The PDK used here is IHP SG13G2 with a modified .lib file: the timing, capacitance and power values were changed, while the .lef, .gds and wire RC files are unchanged. All results below are for the modified .lib, and differ from what the original PDK gives.

## config.mk

```make
export PLATFORM = ihp-sg13g2
export DESIGN_NAME = wb_unit
export DESIGN_NICKNAME = d
export VERILOG_FILES = /design/src/rtl/wb_unit.sv
export SDC_FILE = /design/constraint.sdc
export NUM_CORES = 1
export LEC_CHECK = 0
export ABC_CLOCK_PERIOD_IN_PS = 1100
export BUFFER_PORTS_ARGS = -buffer_cell sg13g2_buf_2
export CAP_MARGIN = 20
export CORE_ASPECT_RATIO = 1.75
export CORE_MARGIN = 22
export CORE_UTILIZATION = 30
export DETAILED_ROUTE_END_ITERATION = 16
export HOLD_SLACK_MARGIN = 0.1
export LIB_FILES = /design/modified/sg13g2_stdcell_typ_1p20V_25C.lib
export PLACE_DENSITY = 0.51
export SLEW_MARGIN = 20
export SYNTH_ARGS = -nofsm -noshare
export SYNTH_HDL_FRONTEND = slang
export SYNTH_SLANG_ARGS = --single-unit
```

## constraint.sdc

```tcl
create_clock -name clk -period 1.1 [get_ports clk]
set_input_delay 0.11 -clock clk [delete_from_list [all_inputs] [get_ports clk]]
set_output_delay 0.11 -clock clk [all_outputs]
set_load 0.005 [all_outputs]
```

## src/rtl/wb_unit.sv

```systemverilog
// -----------------------------------------------------------------------------
// wb_unit -- registered write-back stage
//
// Sits after the MEM stage and drives the register-file write port. For loads
// it picks the addressed byte or halfword out of the memory read data and
// extends it, or merges the read data with rt. A ready/valid handshake lets a
// load wait in WAIT_MEM until a multi-cycle data memory answers.
//
// Parameters
//   DATA_W      datapath width, 32 or 64
//   REG_ADDR_W  register-file address width
//   OFF_W       byte-offset width, derived from DATA_W (not overridable)
//
// Ports
//   clk          clock, rising edge
//   nrst         asynchronous active-low reset
//   in_valid     MEM stage presents an instruction
//   in_ready     stage can accept an instruction (depends on state only)
//   mem_to_reg   1 = result from memory, 0 = result is alu_data
//   mem_func     load function: BS BU HS HU WD WL WR WC (0..7)
//   byte_off     byte address offset of the load
//   alu_data     ALU result
//   rt_data      rt operand, used by WL/WR merge and WC compare
//   dest         destination register
//   reg_we       instruction writes a register
//   rdata        data memory read data
//   rdata_valid  rdata is valid this cycle
//   wb_valid     registered result valid
//   wb_we        register-file write enable (suppressed for r0)
//   wb_addr      register-file write address
//   wb_data      register-file write data
//   stall_cycles saturating count of cycles spent in WAIT_MEM
//                (present only when WB_STALLCNT_EN is defined)
//
// Build option
//   WB_STALLCNT_EN  adds the stall_cycles output and its counter.
// -----------------------------------------------------------------------------
module wb_unit #(
    parameter  int DATA_W     = 32,
    parameter  int REG_ADDR_W = 5,
    localparam int OFF_W      = $clog2(DATA_W / 8)
) (
    input  logic                  clk,
    input  logic                  nrst,
    input  logic                  in_valid,
    output logic                  in_ready,
    input  logic                  mem_to_reg,
    input  logic [2:0]            mem_func,
    input  logic [OFF_W-1:0]      byte_off,
    input  logic [DATA_W-1:0]     alu_data,
    input  logic [DATA_W-1:0]     rt_data,
    input  logic [REG_ADDR_W-1:0] dest,
    input  logic                  reg_we,
    input  logic [DATA_W-1:0]     rdata,
    input  logic                  rdata_valid,
    output logic                  wb_valid,
    output logic                  wb_we,
    output logic [REG_ADDR_W-1:0] wb_addr,
    output logic [DATA_W-1:0]     wb_data
`ifdef WB_STALLCNT_EN
    ,
    output logic [31:0]           stall_cycles
`endif
);

    localparam int HALF = DATA_W / 2;

    localparam logic [2:0] F_BS = 3'd0;
    localparam logic [2:0] F_BU = 3'd1;
    localparam logic [2:0] F_HS = 3'd2;
    localparam logic [2:0] F_HU = 3'd3;
    localparam logic [2:0] F_WD = 3'd4;
    localparam logic [2:0] F_WL = 3'd5;
    localparam logic [2:0] F_WR = 3'd6;

    typedef enum logic [0:0] {
        READY    = 1'b0,
        WAIT_MEM = 1'b1
    } state_t;

    // Load lane extraction / merge. Halfword lanes ignore byte_off[0].
    function automatic logic [DATA_W-1:0] extract(
        input logic [2:0]        func,
        input logic [OFF_W-1:0]  off,
        input logic [DATA_W-1:0] rd,
        input logic [DATA_W-1:0] rt
    );
        logic signed [7:0]  byte_s;
        logic signed [15:0] half_s;
        logic [OFF_W-1:0]   hoff;
        logic [DATA_W-1:0]  res;
        hoff   = {off[OFF_W-1:1], 1'b0};
        byte_s = 8'(rd >> {off, 3'b000});
        half_s = 16'(rd >> {hoff, 3'b000});
        case (func)
            F_BS:    res = {{(DATA_W-8){byte_s[7]}}, byte_s};
            F_BU:    res = {{(DATA_W-8){1'b0}}, byte_s};
            F_HS:    res = {{(DATA_W-16){half_s[15]}}, half_s};
            F_HU:    res = {{(DATA_W-16){1'b0}}, half_s};
            F_WD:    res = rd;
            F_WL:    res = {rd[DATA_W-1:HALF], rt[HALF-1:0]};
            F_WR:    res = {rt[DATA_W-1:HALF], rd[HALF-1:0]};
            default: res = {{(DATA_W-1){1'b0}}, (rt == rd)};
        endcase
        return res;
    endfunction

    state_t state, state_nxt;

    logic produce;   // a result is registered at the next edge
    logic park;      // a load is accepted but its data is not here yet
    logic use_cap;   // take load fields from the capture registers

    // Load fields held while waiting for memory
    logic [2:0]            func_p1;
    logic [OFF_W-1:0]      off_p1;
    logic [DATA_W-1:0]     rt_p1;
    logic [REG_ADDR_W-1:0] dest_p1;
    logic                  we_p1;

    logic [2:0]            sel_func;
    logic [OFF_W-1:0]      sel_off;
    logic [DATA_W-1:0]     sel_rt;
    logic [REG_ADDR_W-1:0] sel_dest;
    logic                  sel_we;
    logic                  sel_load;
    logic [DATA_W-1:0]     result;

    // FSM state register
    always_ff @(posedge clk or negedge nrst) begin
        if (!nrst) begin
            state <= READY;
        end else begin
            state <= state_nxt;
        end
    end

    // FSM next state; in READY every valid instruction is accepted
    always_comb begin
        state_nxt = state;
        case (state)
            READY:    if (in_valid && mem_to_reg && !rdata_valid) state_nxt = WAIT_MEM;
            WAIT_MEM: if (rdata_valid) state_nxt = READY;
            default:  state_nxt = READY;
        endcase
    end

    // FSM outputs; in_ready depends on state alone
    always_comb begin
        in_ready = 1'b0;
        produce  = 1'b0;
        park     = 1'b0;
        use_cap  = 1'b0;
        case (state)
            READY: begin
                in_ready = 1'b1;
                produce  = in_valid && (!mem_to_reg || rdata_valid);
                park     = in_valid && mem_to_reg && !rdata_valid;
            end
            WAIT_MEM: begin
                produce = rdata_valid;
                use_cap = 1'b1;
            end
            default: ;
        endcase
    end

    // Capture stage: hold the parked load's fields (data only, no reset)
    always_ff @(posedge clk) begin
        if (park) begin
            func_p1 <= mem_func;
            off_p1  <= byte_off;
            rt_p1   <= rt_data;
            dest_p1 <= dest;
            we_p1   <= reg_we;
        end
    end

    always_comb begin
        sel_func = use_cap ? func_p1 : mem_func;
        sel_off  = use_cap ? off_p1  : byte_off;
        sel_rt   = use_cap ? rt_p1   : rt_data;
        sel_dest = use_cap ? dest_p1 : dest;
        sel_we   = use_cap ? we_p1   : reg_we;
        sel_load = use_cap || mem_to_reg;
        result   = sel_load ? extract(sel_func, sel_off, rdata, sel_rt) : alu_data;
    end

    // Write-port stage: address and data hold when nothing is produced
    always_ff @(posedge clk or negedge nrst) begin
        if (!nrst) begin
            wb_valid <= 1'b0;
            wb_we    <= 1'b0;
            wb_addr  <= '0;
            wb_data  <= '0;
        end else begin
            wb_valid <= produce;
            wb_we    <= produce && sel_we && (sel_dest != '0);
            if (produce) begin
                wb_addr <= sel_dest;
                wb_data <= result;
            end
        end
    end

`ifdef WB_STALLCNT_EN
    function automatic logic [31:0] sat_inc(input logic [31:0] v);
        return (v == 32'hFFFF_FFFF) ? v : v + 32'd1;
    endfunction

    always_ff @(posedge clk or negedge nrst) begin
        if (!nrst) begin
            stall_cycles <= '0;
        end else if (state == WAIT_MEM) begin
            stall_cycles <= sat_inc(stall_cycles);
        end
    end
`endif

endmodule

```

## ihp-sg13g2_excerpts/config.mk

```make
# Some lines of ihp-sg13g2/config.mk
# A value set with ?= is a default, which the design's own settings replace.
export DONT_USE_CELLS += \
sg13g2_lgcp_1 \
sg13g2_sighold \
sg13g2_slgcp_1 \
sg13g2_dfrbp_2
export IO_PLACER_V ?= Metal2
export IO_PLACER_H ?= Metal3
export CORE_MARGIN ?= 17.5
export PLACE_DENSITY ?= 0.65
export MIN_ROUTING_LAYER    ?= Metal2
export MAX_ROUTING_LAYER    ?= Metal5
```

## ihp-sg13g2_excerpts/tech.lef

```lef
# Some lines of ihp-sg13g2/lef/sg13g2_tech.lef
LAYER Metal2
  TYPE ROUTING ;
  DIRECTION VERTICAL ;
  PITCH 0.48 ;
  WIDTH 0.20 ;
END Metal2
LAYER Metal3
  TYPE ROUTING ;
  DIRECTION HORIZONTAL ;
  PITCH 0.42 ;
  WIDTH 0.20 ;
END Metal3
LAYER Metal4
  TYPE ROUTING ;
  DIRECTION VERTICAL ;
  PITCH 0.48 ;
  WIDTH 0.20 ;
END Metal4
LAYER Metal5
  TYPE ROUTING ;
  DIRECTION HORIZONTAL ;
  PITCH 0.42 ;
  WIDTH 0.20 ;
END Metal5
# Some lines of ihp-sg13g2/lef/sg13g2_stdcell.lef
SITE CoreSite
  CLASS CORE ;
  SIZE 0.48 BY 3.78 ;
END CoreSite
```

## ihp-sg13g2_excerpts/setRC.tcl

```tcl
# Some lines of ihp-sg13g2/setRC.tcl
# Resistance in kohm and capacitance in pF, per um of wire. Final timing uses extracted values instead.
set_layer_rc -layer Metal2 -resistance 2.53519E-03 -capacitance 1.69121E-04
set_layer_rc -layer Metal3 -resistance 1.54329E-03 -capacitance 1.82832E-04
set_layer_rc -layer Metal4 -resistance 6.31424E-04 -capacitance 1.66454E-04
set_layer_rc -layer Metal5 -resistance 6.84051E-04 -capacitance 8.57431E-05
set_wire_rc -signal -resistance 2.07259E-03 -capacitance 1.73072E-04
set_wire_rc -clock -resistance 2.48603E-03 -capacitance 1.44812E-04
```

## ihp-sg13g2_excerpts/modified/cells.lib

```liberty
/* Modified .lib (not the original IHP SG13G2 values) */
/* An excerpt, not the whole library; the values are the modified ones that the flow read. Cells:
   for some kinds of gate, the type with the most total area after synthesis of run 1. It also
   covers part of the worst setup path after layout of run 1. Delay tables are given for some arcs
   of that path, cut to the rows and columns near its slews and loads. Of an arc's conditions, only
   those that set its delay on the path are kept. Further tables are examples, with their first few
   index points only. Other cells, attributes and tables are omitted. */
/* /design/modified/sg13g2_stdcell_typ_1p20V_25C.lib (modified) */
library (sg13g2_stdcell_typ_1p20V_25C) {
  delay_model : table_lookup;
  capacitive_load_unit (1,pf);
  leakage_power_unit : "1pW";
  time_unit : "1ns";
  voltage_unit : "1V";
  input_threshold_pct_fall : 50;
  input_threshold_pct_rise : 50;
  nom_voltage : 1.2;
  output_threshold_pct_fall : 50;
  output_threshold_pct_rise : 50;
  slew_lower_threshold_pct_fall : 20;
  slew_lower_threshold_pct_rise : 20;
  slew_upper_threshold_pct_fall : 80;
  slew_upper_threshold_pct_rise : 80;
  power_lut_template (POWER_7x7ds1) {
    variable_1 : input_transition_time;
    variable_2 : total_output_net_capacitance;
  }
  lu_table_template (TIMING_DELAY_7x7ds1) {
    variable_1 : input_net_transition;
    variable_2 : total_output_net_capacitance;
  }
  power_lut_template (passive_POWER_7x1ds1) {
    variable_1 : input_transition_time;
  }
  cell (sg13g2_a22oi_1) {
    area : 10.8486;
    cell_leakage_power : 123.59;
    pin (Y) {
      direction : "output";
      function : "!((A1*A2)+(B1*B2))";
      timing () {
        related_pin : "A1";
        timing_sense : negative_unate;
        timing_type : combinational;
        when : "(A2 * B1)";
        cell_rise (TIMING_DELAY_7x7ds1) {
          index_1 ("0.0186, 0.0966");
          index_2 ("0.001, 0.0234, 0.039");
          values ( \
            "0.0621866, 0.213382, 0.317102", \
            "0.0943322, 0.251684, 0.355833" \
          );
        }
      }
      internal_power () {
        related_pin : "B2";
        rise_power (POWER_7x7ds1) {
          index_1 ("0.0186, 0.0966, 0.174");
          index_2 ("0.001, 0.0234");
          values ( \
            "0.00273246, 0.00299048", \
            "0.00245284, 0.00275172", \
            "0.00250818, 0.00273122" \
          );
        }
      }
    }
    pin (A1) {
      direction : "input";
      capacitance : 0.0033519;
    }
    pin (A2) {
      direction : "input";
      capacitance : 0.00334335;
    }
    pin (B1) {
      direction : "input";
      capacitance : 0.0032809;
    }
    pin (B2) {
      direction : "input";
      capacitance : 0.00325662;
    }
  }
  cell (sg13g2_and2_1) {
    area : 9.072;
    cell_leakage_power : 119.721;
    pin (X) {
      direction : "output";
      function : "(A*B)";
      timing () {
        related_pin : "A";
        timing_sense : positive_unate;
        timing_type : combinational;
        cell_fall (TIMING_DELAY_7x7ds1) {
          index_1 ("0.0186, 0.0966");
          index_2 ("0.001, 0.0234, 0.039");
          values ( \
            "0.0631462, 0.125774, 0.164889", \
            "0.10073, 0.164919, 0.204192" \
          );
        }
      }
    }
    pin (A) {
      direction : "input";
      capacitance : 0.0029748;
    }
    pin (B) {
      direction : "input";
      capacitance : 0.00296726;
    }
  }
  cell (sg13g2_buf_1) {
    area : 7.2576;
    cell_leakage_power : 70.6029;
    pin (X) {
      direction : "output";
      function : "A";
    }
    pin (A) {
      direction : "input";
      capacitance : 0.0027387;
    }
  }
  cell (sg13g2_buf_2) {
    area : 9.072;
    pin (X) {
      direction : "output";
      function : "A";
      timing () {
        related_pin : "A";
        timing_sense : positive_unate;
        timing_type : combinational;
        cell_rise (TIMING_DELAY_7x7ds1) {
          index_1 ("0.0186, 0.0966, 0.174");
          index_2 ("0.001, 0.0468");
          values ( \
            "0.0386871, 0.0870794", \
            "0.0645208, 0.113659", \
            "0.0812358, 0.131396" \
          );
        }
      }
    }
    pin (A) {
      direction : "input";
      capacitance : 0.0031693;
    }
  }
  cell (sg13g2_dfrbpq_1) {
    area : 48.9888;
    cell_leakage_power : 382.887;
    pin (Q) {
      direction : "output";
      function : "IQ";
    }
    pin (CLK) {
      direction : "input";
      capacitance : 0.00252041;
      internal_power () {
        rise_power (passive_POWER_7x1ds1) {
          index_1 ("0.0186, 0.0966, 0.174");
          values ( \
            "0.020547, 0.0198285, 0.0198776" \
          );
        }
      }
    }
    pin (D) {
      direction : "input";
      capacitance : 0.00129185;
    }
    pin (RESET_B) {
      direction : "input";
      capacitance : 0.00462886;
    }
    ff (IQ,IQN) {
      clear : "RESET_B'";
      clocked_on : "CLK";
      next_state : "D";
    }
  }
  cell (sg13g2_dfrbpq_2) {
    area : 50.8032;
    pin (Q) {
      direction : "output";
      function : "IQ";
      timing () {
        related_pin : "CLK";
        timing_sense : non_unate;
        timing_type : rising_edge;
        cell_fall (TIMING_DELAY_7x7ds1) {
          index_1 ("0.0186, 0.0966");
          index_2 ("0.001, 0.0468");
          values ( \
            "0.103414, 0.142085", \
            "0.126711, 0.165338" \
          );
        }
      }
    }
    pin (CLK) {
      direction : "input";
      capacitance : 0.00252894;
    }
    pin (D) {
      direction : "input";
      capacitance : 0.00129518;
    }
    pin (RESET_B) {
      direction : "input";
      capacitance : 0.00466896;
    }
    ff (IQ,IQN) {
      clear : "RESET_B'";
      clocked_on : "CLK";
      next_state : "D";
    }
  }
  cell (sg13g2_inv_1) {
    area : 5.4432;
    cell_leakage_power : 68.0435;
    pin (Y) {
      direction : "output";
      function : "!(A)";
      timing () {
        related_pin : "A";
        timing_sense : negative_unate;
        timing_type : combinational;
        cell_rise (TIMING_DELAY_7x7ds1) {
          index_1 ("0.0186, 0.0966, 0.174");
          index_2 ("0.001, 0.0234");
          values ( \
            "0.0143953, 0.0594278", \
            "0.0278834, 0.0891653", \
            "0.0346215, 0.112721" \
          );
        }
      }
    }
    pin (A) {
      direction : "input";
      capacitance : 0.0028101;
    }
  }
  cell (sg13g2_mux2_1) {
    area : 18.144;
    cell_leakage_power : 160.12;
    pin (X) {
      direction : "output";
      function : "(!S*A0)+(S*A1)";
      internal_power () {
        related_pin : "S";
        rise_power (POWER_7x7ds1) {
          index_1 ("0.0186, 0.0966, 0.174");
          index_2 ("0.001, 0.0234, 0.039");
          values ( \
            "0.008986, 0.0093628, 0.00939002", \
            "0.00889558, 0.00925326, 0.00931108", \
            "0.00886469, 0.00915228, 0.00921327" \
          );
        }
      }
    }
    pin (A0) {
      direction : "input";
      capacitance : 0.00250249;
    }
    pin (A1) {
      direction : "input";
      capacitance : 0.00259615;
    }
    pin (S) {
      direction : "input";
      capacitance : 0.00454528;
    }
  }
  cell (sg13g2_mux4_1) {
    area : 38.1024;
    pin (X) {
      direction : "output";
      function : "(A0*(!S0*!S1))+(A1*(S0*!S1))+(A2*(!S0*S1))+(A3*(S0*S1))";
      timing () {
        related_pin : "S0";
        timing_sense : negative_unate;
        timing_type : combinational;
        when : "(A2 * !A3 * S1)";
        cell_fall (TIMING_DELAY_7x7ds1) {
          index_1 ("0.0186, 0.0966, 0.174");
          index_2 ("0.001, 0.0234, 0.039");
          values ( \
            "0.206525, 0.292326, 0.334965", \
            "0.248494, 0.334145, 0.376899", \
            "0.275266, 0.360824, 0.403114" \
          );
        }
      }
    }
    pin (A0) {
      direction : "input";
      capacitance : 0.00250416;
    }
    pin (A1) {
      direction : "input";
      capacitance : 0.00248377;
    }
    pin (A2) {
      direction : "input";
      capacitance : 0.00250295;
    }
    pin (A3) {
      direction : "input";
      capacitance : 0.00255853;
    }
    pin (S0) {
      direction : "input";
      capacitance : 0.0074239;
    }
    pin (S1) {
      direction : "input";
      capacitance : 0.00451624;
    }
  }
  cell (sg13g2_nand2_1) {
    area : 7.2576;
    cell_leakage_power : 50.3723;
    pin (Y) {
      direction : "output";
      function : "!(A*B)";
    }
    pin (A) {
      direction : "input";
      capacitance : 0.00337654;
    }
    pin (B) {
      direction : "input";
      capacitance : 0.0034844;
    }
  }
  cell (sg13g2_nand2_2) {
    area : 10.8864;
    pin (Y) {
      direction : "output";
      function : "!(A*B)";
      timing () {
        related_pin : "B";
        timing_sense : negative_unate;
        timing_type : combinational;
        cell_rise (TIMING_DELAY_7x7ds1) {
          index_1 ("0.0186, 0.0966");
          index_2 ("0.001, 0.0468");
          values ( \
            "0.0263356, 0.0966474", \
            "0.0521868, 0.142849" \
          );
        }
      }
    }
    pin (A) {
      direction : "input";
      capacitance : 0.0065422;
    }
    pin (B) {
      direction : "input";
      capacitance : 0.00668436;
    }
  }
  cell (sg13g2_nor2b_1) {
    area : 9.072;
    cell_leakage_power : 151.099;
    pin (Y) {
      direction : "output";
      function : "!(A+!B_N)";
      timing () {
        related_pin : "A";
        timing_sense : negative_unate;
        timing_type : combinational;
        cell_rise (TIMING_DELAY_7x7ds1) {
          index_1 ("0.0186, 0.0966, 0.174");
          index_2 ("0.001, 0.0234, 0.039");
          values ( \
            "0.0229593, 0.109257, 0.167866", \
            "0.0378652, 0.132184, 0.190868", \
            "0.0459006, 0.153921, 0.213531" \
          );
        }
      }
    }
    pin (A) {
      direction : "input";
      capacitance : 0.00298195;
    }
    pin (B_N) {
      direction : "input";
      capacitance : 0.00231125;
    }
  }
  cell (sg13g2_o21ai_1) {
    area : 9.072;
    cell_leakage_power : 77.2504;
    pin (Y) {
      direction : "output";
      function : "!((A1+A2)*B1)";
      timing () {
        related_pin : "A1";
        timing_sense : negative_unate;
        timing_type : combinational;
        cell_rise (TIMING_DELAY_7x7ds1) {
          index_1 ("0.0186, 0.0966, 0.174");
          index_2 ("0.001, 0.0234");
          values ( \
            "0.0427786, 0.143121", \
            "0.0610229, 0.16386", \
            "0.0728858, 0.18161" \
          );
        }
      }
    }
    pin (A1) {
      direction : "input";
      capacitance : 0.00380985;
    }
    pin (A2) {
      direction : "input";
      capacitance : 0.00377488;
    }
    pin (B1) {
      direction : "input";
      capacitance : 0.00362688;
    }
  }
  cell (sg13g2_or2_1) {
    area : 9.072;
    cell_leakage_power : 89.6181;
    pin (X) {
      direction : "output";
      function : "(A+B)";
    }
    pin (A) {
      direction : "input";
      capacitance : 0.00274031;
    }
    pin (B) {
      direction : "input";
      capacitance : 0.0025498;
    }
  }
  cell (sg13g2_or3_1) {
    area : 12.7008;
    pin (X) {
      direction : "output";
      function : "(A+B+C)";
      timing () {
        related_pin : "A";
        timing_sense : positive_unate;
        timing_type : combinational;
        cell_fall (TIMING_DELAY_7x7ds1) {
          index_1 ("0.0186, 0.0966");
          index_2 ("0.001, 0.0234, 0.039");
          values ( \
            "0.111691, 0.174644, 0.206457", \
            "0.134377, 0.19746, 0.229574" \
          );
        }
      }
    }
    pin (A) {
      direction : "input";
      capacitance : 0.0028796;
    }
    pin (B) {
      direction : "input";
      capacitance : 0.00280567;
    }
    pin (C) {
      direction : "input";
      capacitance : 0.00266742;
    }
  }
  cell (sg13g2_tiehi) {
    area : 7.2576;
    cell_leakage_power : 35.4203;
    pin (L_HI) {
      direction : "output";
      function : "1";
    }
  }
  cell (sg13g2_xor2_1) {
    area : 14.5152;
    cell_leakage_power : 107.194;
    pin (X) {
      direction : "output";
      function : "(A^B)";
      timing () {
        related_pin : "A";
        timing_sense : non_unate;
        timing_type : combinational;
        cell_rise (TIMING_DELAY_7x7ds1) {
          index_1 ("0.0186, 0.0966");
          index_2 ("0.001, 0.0234");
          values ( \
            "0.0499173, 0.162067", \
            "0.0742387, 0.190202" \
          );
        }
      }
    }
    pin (A) {
      direction : "input";
      capacitance : 0.00695178;
    }
    pin (B) {
      direction : "input";
      capacitance : 0.00621409;
    }
  }
}
```

# results with the modified .lib
**After elaboration in Yosys (flattened, before gate mapping)**

Index checks and enable logic that the tools add are counted.
W data, S select, Z words.

- Logic and storage cells: 45
- Register bits after elaboration: 83

- Reduce and logical (&&, ||, !) cells: 11
- Equality and inequality tests: 7
- Multiplexer cells: 14
- Shift operators: 2
- Bitwise gates (word level): 1

Operator list:

| cell | number |
|---|---|
| $pmux W32 S7 | 1 |
| $mux W32 | 2 |
| $eq A32 B32 Y1 | 1 |
| $shr A32 B5 Y16 | 1 |
| $shr A32 B5 Y8 | 1 |
| $eq A3 B3 Y1 const B | 3 |
| $eq A3 B2 Y1 const B | 2 |
| $mux W1 | 6 |
| $logic_and A1 B1 Y1 | 5 |
| $mux W5 | 1 |
| $reduce_bool A5 Y1 | 1 |
| $pmux W1 S2 | 2 |
| $eq A3 B1 Y1 const B | 1 |
| $logic_not A3 Y1 | 1 |
| $mux W3 | 1 |
| $logic_not A1 Y1 | 2 |
| $logic_or A1 B1 Y1 | 2 |
| $mux W2 | 1 |
| $not A1 Y1 | 1 |

**Depth between registers and ports, before layout**

Gate-level depths: netlist of run 1.

- Depth in word-level cells: 6
- Depth in mapped cells: 10

**Worst setup path before layout of run 1**

Ideal clock, no wire load.

- Path type: register -> register
- Start point: register state
- End point: register wb_data[0]
- Setup slack: 0.010 ns
- Setup time: 0.071 ns
- Clock period less this slack: 1.090 ns
- Stages on the path, launching flop included: 10
- Path buffers: 3
- Arrival time: 1.019 ns
- Path through: dfrbpq_1 > buf_2 > buf_4 > buf_2 > mux2_1 > xor2_1 > nor4_1 > nand4_1 > nor4_1 > or3_1

- Word-level cells in the longest chain between the ends: 5
- Elaborated cells on any way between the ends: 19
- Classes of those cells: eq/ne (7); shift (2); mux (7); bitwise (1); reduce/logical (2)

Ends and longest elaborated chain:

| item | RTL line | RTL |
|---|---|---|
| from (decl) | 108 | `state_t state, state_nxt;` |
| from (signal assigned) | 134 | `state <= state_nxt;` |
| $mux W1 | 154 | `case (state)` |
| $mux W2, or another cell as far along | 181 | `sel_off = use_cap ? off_p1 : byte_off;` |
| $shr A32 B5 Y16, or another cell as far along | 94 | `half_s = 16'(rd >> {hoff, 3'b000});` |
| $pmux W32 S7 | 95 | `case (func)` |
| $mux W32 | 186 | `result = sel_load ? extract(sel_func, sel_off, rdata, sel_rt) : alu_data;` |
| to (signal assigned) | 201 | `wb_data <= result;` |
| to (decl) | 59 | `output logic [DATA_W-1:0] wb_data` |

Parallel ways exist; a longest one is shown, timed or not.
A chain may end at the register's enable or synchronous reset.

**Worst setup path in the final report of run 1**

Same ends and word-level chain as after synthesis.

**Use of the excerpt's cells after synthesis of run 1**

Instances and area:

| library cell | number | area of all instances (µm²) |
|---|---|---|
| dfrbpq_1 | 83 | 4,066.1 |
| mux2_1 | 87 | 1,578.5 |
| a22oi_1 | 45 | 488.2 |
| xor2_1 | 28 | 406.4 |
| o21ai_1 | 44 | 399.2 |
| nand2_1 | 42 | 304.8 |
| buf_1 | 27 | 196.0 |
| or2_1 | 18 | 163.3 |
| nor2b_1 | 17 | 154.2 |
| and2_1 | 11 | 99.8 |
| buf_2 | 9 | 81.6 |
| inv_1 | 10 | 54.4 |
| mux4_1 | 1 | 38.1 |
| or3_1 | 1 | 12.7 |
| tiehi | 1 | 7.3 |
| types not in the excerpt (17) | 104 | 1,083.2 |
| total | 528 | 9,133.8 |

**Cell delays on the worst setup path of the routed design of run 1**

With extracted wires. A load is pins plus wire; the timer also models wire resistance, so a delay can differ from the table's value at that load.

- Path type: register -> register
- Clock arrival at the launching flip-flop: 0.2138 ns

Arc by arc:

| library cell | arc | edges | wire delay to the input (ns) | input slew (ns) | fanout | load capacitance (pF) | arc delay (ns) |
|---|---|---|---|---|---|---|---|
| dfrbpq_2 | CLK -> Q | rise -> fall | 0.0000 | 0.0189 | 3 | 0.0232 | 0.1220 |
| buf_8 | A -> X | fall -> fall | 0.0004 | 0.0299 | 8 | 0.0751 | 0.0642 |
| and2_1 | A -> X | fall -> fall | 0.0012 | 0.0298 | 2 | 0.0088 | 0.0902 |
| a22oi_1 | A1 -> Y | fall -> rise | 0.0001 | 0.0415 | 1 | 0.0114 | 0.1423 |
| buf_2 | A -> X | rise -> rise | 0.0002 | 0.1489 | 2 | 0.0271 | 0.1038 |
| mux4_1 | S0 -> X | rise -> fall | 0.0009 | 0.0468 | 1 | 0.0118 | 0.2629 |
| nand2_2 | B -> Y | fall -> rise | 0.0002 | 0.0682 | 1 | 0.0071 | 0.0539 |
| a22oi_1 | B1 -> Y | rise -> fall | 0.0001 | 0.0392 | 1 | 0.0038 | 0.0668 |
| or3_1 | A -> X | fall -> fall | 0.0000 | 0.0850 | 1 | 0.0020 | 0.1338 |

- Arrival time: 1.2568 ns
- Required time: 1.2411 ns
- Setup slack: -0.0156 ns

# results with the modified .lib
==> results of run 1 <==
==> timing repair <==
item                                    CTS  global route
endpoints found under the setup margin   25            35
setup buffers                             2            21
hold buffers                             75             0
pin swaps                                14            23
resized for setup                        12            20
hold endpoints to repair                 79             0
==> per-stage QoR <==
stage	TNS (ns)	hold slack (ns)	util [%]	setup slack [ns]	power (W)
2_1_floorplan	0	0.144	-	0.0102	0.0102
4_1_cts	0	0.101	46.4	0.00667	0.0167
3_3_place_gp	-0.130	0.192	39.1	-0.0744	0.0114
6_report	-0.0156	0.112	47.3	-0.0156	0.0167
5_1_grt	-0.735	0.101	47.3	-0.0657	0.0171
3_5_place_dp	-0.683	0.192	39.1	-0.198	0.0114
==> how the worst max path moves through the flow <==
stage	from	to	cells after the start
final	state$_DFF_PN0_	wb_data[0]$_DFFE_PN0P_	8
after floorplan	state$_DFF_PN0_	wb_data[0]$_DFFE_PN0P_	9
after global placement	state$_DFF_PN0_	wb_data[0]$_DFFE_PN0P_	8
after global routing	state$_DFF_PN0_	wb_data[9]$_DFFE_PN0P_	9
after detailed placement	state$_DFF_PN0_	wb_data[0]$_DFFE_PN0P_	9
after CTS	state$_DFF_PN0_	wb_data[0]$_DFFE_PN0P_	8
==> report_power, final <==
group	internal [W]	total, W	switching [W]
clock	0.00379	0.00490	0.00111
combinational	0.00167	0.00265	0.000983
sequential	0.00890	0.00912	0.000225
total	0.0144	0.0167	0.00232
==> sequential cells by signal, summed over array words and instances, names as in the netlist <==
signal / cells
off_p1: 2
wb_data: 32
func_p1: 3
state: 1
dest_p1: 5
we_p1: 1
wb_addr: 5
rt_p1: 32
wb_we: 1
wb_valid: 1
==> cell type report <==
type                    count  area share, %
tie cells                  43           2.21
repair buffers            370           28.8
multi-input cells         397           33.8
flip-flops and latches     83           28.8
clock buffers              30           5.98
inverters                  10          0.386
==> kinds of logic (layout without fill, tap and decap cells) <==
group | Yosys count | in the layout | synth area share [%]
other | 1 | 43 | 0.0795
muxes | 89 | 89 | 17.9
buffers and inverters | 47 | 410 | 3.79
AOI/OAI and AO/OA | 122 | 122 | 13.8
xor gates and xnor gates | 31 | 31 | 4.93
and+or+nand+nor | 155 | 155 | 15.0
DFF | 83 | 83 | 44.5
==> cells in the final DEF (no fill, tap or decap), types with 12 or more instances in the layout <==
master and instances:
nand2_1 40, or2_1 18, nand2b_1 12, buf_16 18, nand3_1 18, buf_2 180, tiehi 43, a22oi_1 45
buf_8 16, mux2_1 83, o21ai_1 44, a21oi_1 18, buf_1 104, dlygate4sd3_1 75, nor2b_1 17, xor2_1 28
dfrbpq_1 82
==> worst reg2reg max path, stage delays in order (launching register included) <==
cell      delay, ns
dfrbpq_2       0.12
buf_8          0.06
and2_1         0.09
a22oi_1        0.14
buf_2          0.10
mux4_1         0.26
nand2_2        0.05
a22oi_1        0.07
or3_1          0.13
==> per-layer routing <==
metal | GRT usage [%] | part of all wire, % | vias up
Metal1 | - | - | 2738
Metal2 | 21.0 | 54 | 2457
Metal5 | 0 | 0.0035 | -
Metal4 | 0.556 | 4.6 | 2
Metal3 | 11.9 | 41 | 135
==> out/qor.yml, run 1 <==
outcome: "finished with violations"
violations: "max-fanout violations, negative setup slack"
first_iter_violations: 368
finalNetCount: 1034
fin_ws_ns: -0.0156
grt_pass1_vias: 5666
dp.cells: 805
overflow: 0
wl_metal4_um: 1340
crit_buf_inv: 2
crit_type: "flop to flop"
grt_pass1_wl_um: 42200
cts-root-buf: "buf_8"
synth_area_leaders: "dfrbpq_1 (45%), mux2_1 (17%), a22oi_1 (5.3%)"
yosysSeqAreaShare_pct: 44.5
setup_viol: 1
r2r_end: "wb_data[0]$_DFFE_PN0P_"
power_density_nw_per_um2: 1180
multiInputGateArea_um2: 4780
path_common_cell: "a22oi_1"
grt_usage_pct: 8.12
maxClockFrequency_mhz: 896
cts_buffer_depth: 2
syn_area_per_cell_um2: 17.3
placed_area_um2: 11700
maxCapViolCount: 0
nFillCells: 1784
crit_family: "simple AND/OR/NAND/NOR gates"
slew_headroom_pct: 92.4
hold_class: "primary input to flop"
drc_errors: 0
rr_worst_depth: 8
cts_tree: "done"
yosys.area.top_type_share_pct: 44.5
viasPerCell: 5.71
min_period_over_period_pct: 101
cp_data_required_time_ns: 1.24
arrival_ns: 1.26
drt-metal2-wl_um: 15500
crit_chain: "buf_8, and2_1, a22oi_1, buf_2, mux4_1, nand2_2, a22oi_1, or3_1"
grt_max_degree: 17
path_max_fanout: 8
area_growth_pct: 54.6
drive_gt1_share_pct: 25.9
start_util_pct: 30.6
hold_start: "alu_data[2]"
tightest_slew_ns: 0.189
vias: 5332
ff_latch_area_um2: 4070
htree_levels: 4
peakVddDrop_mv: 18.0
finClkSkew_ns: 0.00380
reg2reg_from: "state$_DFF_PN0_"
core_um2: 29800
crit_slowest_cell: "mux4_1"
worst_hold_path.endpoint: "wb_data[2]$_DFFE_PN0P_"
dp_hpwl_um: 24000
finalWeightedCongestion: 0.572
ys_top_cells_by_count: "mux2_1 (87), dfrbpq_1 (83), a22oi_1 (45)"
synth_top_area_cell: "dfrbpq_1"
numPortBuffers: 151
clk_pin_slew_ns: 0.02
drv_fanout: 1
die_height_um: 275
tap_cells: 0
netlist_instances: 528
clock_latency_ns: 0.21
diodes: 0
slowest_delay_ns: 0.26
route.metal3.wl_um: 11900
dieWidth_um: 176
leakagePower_nw: 683
antenna_found_initial: 0
instances_no_fill: 933
stdcell_area_um2: 14100
top_level_ports: 152
rsz0062_at_grt: "true"
dieArea_um2: 48300
synth_ff_type: "dfrbpq_1"
hold_violations: 0
clock-sinks: 83
firstDrtPassIters: 5
ant_nets: 0
wl_per_cell_um: 30.9
ys_types: 32
numCtsBuffers: 17
yosysMostFrequentCell: "mux2_1"
wirelength_um: 28800
whs_path_depth: 4
netlist_area_um2: 9140
ys_ff_latch: 83
maxSlewViolCount: 0
rrSetupSlack_ns: -0.02
min_period_ns: 1.12
crit_path_start_kind: "flop"
endpoint_kind: "flop"
row_count: 60
yosys_warnings: 1
No activity file was read; power rests on OpenSTA's default activity.
==> inputs of run 2 (changes only) <==
--- a/config.mk
+++ b/config.mk
@@ -8,13 +8,15 @@
 export ABC_CLOCK_PERIOD_IN_PS = 1100
 export BUFFER_PORTS_ARGS = -buffer_cell sg13g2_buf_2
 export CAP_MARGIN = 20
+export CELL_PAD_IN_SITES_DETAIL_PLACEMENT = 1
+export CELL_PAD_IN_SITES_GLOBAL_PLACEMENT = 2
 export CORE_ASPECT_RATIO = 1.75
 export CORE_MARGIN = 22
 export CORE_UTILIZATION = 30
 export DETAILED_ROUTE_END_ITERATION = 16
 export HOLD_SLACK_MARGIN = 0.1
 export LIB_FILES = /design/modified/sg13g2_stdcell_typ_1p20V_25C.lib
-export PLACE_DENSITY = 0.51
+export PLACE_DENSITY = 0.73
 export SLEW_MARGIN = 20
 export SYNTH_ARGS = -nofsm -noshare
 export SYNTH_HDL_FRONTEND = slang
# results with the modified .lib
==> run 2 against run 1 <==
The flow still finishes with violations (max-fanout violations, negative setup slack). Final cell count increased by 0.86%. Largest cell class unchanged. Maximum frequency decreased by 0.96%. Die area unchanged. Wire length is 5.5% higher. Cell area hardly changed. Via count increased by 3.5%. Global-route usage is 0.40 points higher. Critical endpoint is now wb_data[4]$_DFFE_PN0P_. Non-clock buffer count is 8 higher. Register-to-register slack is essentially flat. Sequential power barely moved.
==> out/qor.yml, run 2 (same netlist as run 1, synthesis figures left out) <==
outcome: "finished with violations"
violations: "max-fanout violations, negative setup slack"
peakVddDrop_mv: 18.0
dp_hpwl_um: 25100
reg.largest.list: "rt_p1 (32), wb_data (32)"
reg2reg_from: "state$_DFF_PN0_"
viasPerCell: 5.86
wl_per_cell_um: 32.3
numCtsBuffers: 17
whs_path_depth: 4
crit_path_start_kind: "flop"
slowest_delay_ns: 0.18
final_cell_mix: "buf_2 (171), buf_1 (117), mux2_1 (82), dfrbpq_1 (82), dlygate4sd3_1 (75)"
dieWidth_um: 176
grt_max_degree: 17
grt_pass1_wl_um: 44700
crit_slowest_cell: "a21oi_2"
numPortBuffers: 151
rrSetupSlack_ns: -0.03
area_growth_pct: 54.6
instances_no_fill: 941
ant_nets: 0
finalWeightedCongestion: 0.562
grt_pass1_vias: 5920
overflow: 0
grt.busiest_layer: "Metal2"
die_height_um: 275
dp.cells: 813
switching_power_w: 0.00236
cp_data_required_time_ns: 1.24
row_count: 60
tap_cells: 0
hold_start: "alu_data[6]"
clock-sinks: 83
antenna_found_initial: 0
finalNetCount: 1042
drc_errors: 0
finClkSkew_ns: 0.00612
whs_ns: 0.117
clock_latency_ns: 0.22
endpoint_kind: "flop"
rsz0062_at_grt: "true"
hold_class: "primary input to flop"
start_util_pct: 30.6
cts-root-buf: "buf_8"
path_max_fanout: 8
grt_use_metal3_pct: 11.6
r2r_end: "wb_data[4]$_DFFE_PN0P_"
maxClockFrequency_mhz: 888
leakagePower_nw: 634
cts_tree: "done"
final_core_util_pct: 47.3
min_period_ns: 1.13
drive_gt1_share_pct: 25.5
firstDrtPassIters: 4
arrival_ns: 1.26
diodes: 0
drv_fanout: 1
min_period_over_period_pct: 102
grt_usage_pct: 8.52
wl_metal4_um: 1830
final_common_cell: "buf_2"
use_metal2_pct: 23.2
htree_levels: 4
wirelength_um: 30400
fin_ws_ns: -0.0264
cts_buffer_depth: 2
first_iter_violations: 264
crit_chain: "buf_8, buf_4, buf_8, nand3b_1, a21oi_2, buf_1, buf_1, buf_2, nand2_1, nand4_1, o21ai_1, o21ai_1"
setup_viol: 14
core_um2: 29800
hold_violations: 0
slew_headroom_pct: 91.5
rr_worst_depth: 12
maxCapViolCount: 0
crit_type: "flop to flop"
switching_share_pct: 14.1
dp_slack_ns: -0.125
finalPower_w: 0.0167
maxSlewViolCount: 0
route.metal3.wl_um: 11700
p_seq_share_pct: 54.6
p_comb_share_pct: 16.0
p_int_w: 0.0144
tightest_slew_ns: 0.213
worst_hold_path.endpoint: "wb_data[6]$_DFFE_PN0P_"
drt-metal2-wl_um: 16800
vias: 5518
power_density_nw_per_um2: 1180
top_level_ports: 152
clock_power_share_pct: 29.4
global_route.usage.metal4_pct: 0.575
clk_pin_slew_ns: 0.02
dieArea_um2: 48300
==> run 2: power groups by stage <==
stage | Sequential (W) | Combinational, W | Clock [W]
2_1_floorplan | 0.00909 | 0.00110 | 0
3_3_place_gp | 0.00914 | 0.00225 | 0
4_1_cts | 0.00912 | 0.00263 | 0.00497
5_1_grt | 0.00917 | 0.00287 | 0.00510
6_report | 0.00912 | 0.00267 | 0.00492
3_5_place_dp | 0.00916 | 0.00229 | 0
==> run 2: critical path: cells and delay by family (launching register included) <==
family,cells,cell delay [ns]
compound gates,3,0.28
flops,1,0.13
buf+inv,6,0.36
simple gates,3,0.29
==> run 2: worst max-delay path by stage <==
stage,start,to,depth (start not counted)
3_3_place_gp,state$_DFF_PN0_,wb_data[0]$_DFFE_PN0P_,9
2_1_floorplan,state$_DFF_PN0_,wb_data[0]$_DFFE_PN0P_,9
5_1_grt,state$_DFF_PN0_,wb_data[4]$_DFFE_PN0P_,13
6_report,state$_DFF_PN0_,wb_data[4]$_DFFE_PN0P_,12
4_1_cts,state$_DFF_PN0_,wb_data[0]$_DFFE_PN0P_,8
3_5_place_dp,state$_DFF_PN0_,wb_data[15]$_DFFE_PN0P_,11
==> run 2: cell type report <==
| type | instances | area [µm²] |
|---|---|---|
| fillers | 2038 | 15700 |
| flip-flops and latches | 83 | 4070 |
| repair buffers | 378 | 4060 |
| clock buffers | 30 | 844 |
| multi-input cells | 397 | 4780 |
| inverters | 10 | 54.4 |
| tie cells | 43 | 312 |
==> run 2: timing repair <==
action | in CTS | in global routing
setup endpoints to repair | 31 | 36
setup buffers | 11 | 12
hold endpoints to repair | 76 | 0
resized for setup | 15 | 15
hold buffers | 75 | 0
pin swaps | 11 | 16
==> run 2: routing by layer <==
layer,up-vias,share of wire (%)
Metal3,184,39
Metal4,2,6.0
Metal1,2757,-
Metal5,-,0.095
Metal2,2575,55
==> run 2: per-stage QoR <==
stage / TNS, ns / instance area, µm²
finish: -0.194 / 14100
global route: -2.10 / 14100
CTS: -0.147 / 14000
detailed placement: -1.91 / 11700
global placement: -0.262 / 11700
floorplan: 0 / 9440
==> inputs of run 3 (changes only) <==
--- a/config.mk
+++ b/config.mk
@@ -11,7 +11,6 @@
 export CELL_PAD_IN_SITES_DETAIL_PLACEMENT = 1
 export CELL_PAD_IN_SITES_GLOBAL_PLACEMENT = 2
 export CORE_ASPECT_RATIO = 1.75
-export CORE_MARGIN = 22
 export CORE_UTILIZATION = 30
 export DETAILED_ROUTE_END_ITERATION = 16
 export HOLD_SLACK_MARGIN = 0.1
# results with the modified .lib
==> run 3 against run 2 <==
The run still ends with max-fanout violations, negative setup slack unresolved. Clock skew rose by 0.0029 ns. Power grew 0.19%. Clock power about the same. Final cell count decreased by 1.9%.
==> out/qor.yml, run 3 (same netlist as run 1, synthesis figures left out) <==
outcome: "finished with violations"
violations: "max-fanout violations, negative setup slack"
dieArea_um2: 44400
hold_class: "primary input to flop"
min_period_over_period_pct: 102
crit_type: "flop to flop"
rrSetupSlack_ns: -0.02
final_cell_mix: "buf_2 (172), buf_1 (96), mux2_1 (83)"
clk_pin_slew_ns: 0.02
htree_levels: 4
slowest_delay_ns: 0.19
finClkSkew_ns: 0.00899
crit_path_start: "state$_DFF_PN0_"
nFillCells: 2034
tap_cells: 0
min_period_ns: 1.12
drive_gt1_share_pct: 26.7
endpoint: "wb_data[0]$_DFFE_PN0P_"
fin_ws_ns: -0.0166
whs_ns: 0.112
grt_pass1_wl_um: 43200
dp_hpwl_um: 24200
core_um2: 29800
crit_path_start_kind: "flop"
endpoint_kind: "flop"
ant_nets: 0
tns_ns: -0.0366
setup_viol: 5
slew_headroom_pct: 91.8
wirelength_um: 29600
dieWidth_um: 167
finalWeightedCongestion: 0.533
antenna_found_initial: 0
firstDrtPassIters: 5
crit_chain: "buf_8, buf_4, mux2_1, xor2_1, nor4_2, nand4_1, nor4_1, or3_1"
drv_fanout: 1
finalPower_w: 0.0167
maxCapViolCount: 0
reg2reg_from: "state$_DFF_PN0_"
power_density_nw_per_um2: 1190
top_level_ports: 152
maxClockFrequency_mhz: 896
final_common_cell: "buf_2"
arrival_ns: 1.27
tightest_slew_ns: 0.206
maxSlewViolCount: 0
first_iter_violations: 326
drc_errors: 0
diodes: 0
clock-sinks: 83
row_count: 60
grt_max_degree: 17
r2r_end: "wb_data[0]$_DFFE_PN0P_"
finalNetCount: 1024
die_height_um: 266
rr_worst_depth: 8
numPortBuffers: 151
cts_buffer_depth: 2
viasPerCell: 5.83
cts-root-buf: "buf_8"
cp_data_required_time_ns: 1.25
overflow: 0
numCtsBuffers: 17
start_util_pct: 30.6
clock_latency_ns: 0.22
hold_violations: 0
wl_per_cell_um: 32.1
peakVddDrop_mv: 15.8
cts_tree: "done"
rsz0062_at_grt: "true"
crit_slowest_cell: "mux2_1"
path_max_fanout: 8
area_growth_pct: 54.4
grt_usage_pct: 8.99
reg.largest.list: "rt_p1 (32), wb_data (32)"
leakagePower_nw: 638
vias: 5379
grt_pass1_vias: 5897
==> run 3: changes by cell type in the layout (fill, tap and decap cells not counted), sizes merged <==
cell	delta
dlygate4sd3	-2
buf	-16
==> run 3: worst max-delay path, delay by kind of cell, from the launching register on <==
family / cells / cell delay [ns]
xor+xnor: 1 / 0.12
buf+inv: 2 / 0.13
flops: 1 / 0.13
mux: 1 / 0.19
simple gates: 4 / 0.47
==> run 3: layer usage <==
layer	track usage (%)	vias to the layer above	wire length, µm
Metal1	-	2702	-
Metal2	24.2	2524	16100
Metal3	12.7	151	12000
Metal4	0.648	2	1480
Metal5	0	-	28
==> run 3: power breakdown <==
part	switching, W	internal [W]
registers	0.000226	0.00890
clock network	0.00114	0.00379
logic	0.00100	0.00168
==> run 3: final cells by class <==
class | instances | area [µm²] | area share (%)
repair buffers | 360 | 4030 | 28.5
flip-flops and latches | 83 | 4070 | 28.8
tie cells | 43 | 312 | 2.21
inverters | 10 | 54.4 | 0.386
clock buffers | 30 | 844 | 5.98
multi-input cells | 397 | 4800 | 34.0
==> run 3: worst min path at each step <==
stage	slack [ns]	to	from	cells past startpoint
after detailed placement	0.19	wb_data[5]$_DFFE_PN0P_	wb_data[5]$_DFFE_PN0P_	2
after global routing	0.10	wb_data[6]$_DFFE_PN0P_	rdata[6]	4
after CTS	0.10	wb_data[5]$_DFFE_PN0P_	alu_data[5]	4
after global placement	0.19	wb_data[6]$_DFFE_PN0P_	wb_data[6]$_DFFE_PN0P_	2
after floorplan	0.14	state$_DFF_PN0_	rdata_valid	1
final	0.11	wb_data[3]$_DFFE_PN0P_	rdata[3]	4
==> run 3: metrics by stage <==
stage | util [%] | cell area (µm²) | instances | setup WS (ns)
after CTS | 46.8 | 14000 | 916 | -0.000276
final | 47.3 | 14100 | 923 | -0.0166
after global placement | 39.3 | 11700 | 799 | -0.0618
after detailed placement | 39.3 | 11700 | 799 | -0.0776
after global routing | 47.3 | 14100 | 923 | -0.0655
after floorplan | - | 9440 | 570 | 0.0102
==> run 3: repair_timing <==
| item | 4_1_cts | 5_1_grt |
|---|---|---|
| hold buffers | 73 | 0 |
| endpoints found under the setup margin | 26 | 33 |
| cloned | 0 | 0 |
| endpoints found under the hold margin | 81 | 0 |
| pin swaps | 14 | 15 |
| setup buffers | 14 | 7 |
| resized for setup | 16 | 18 |
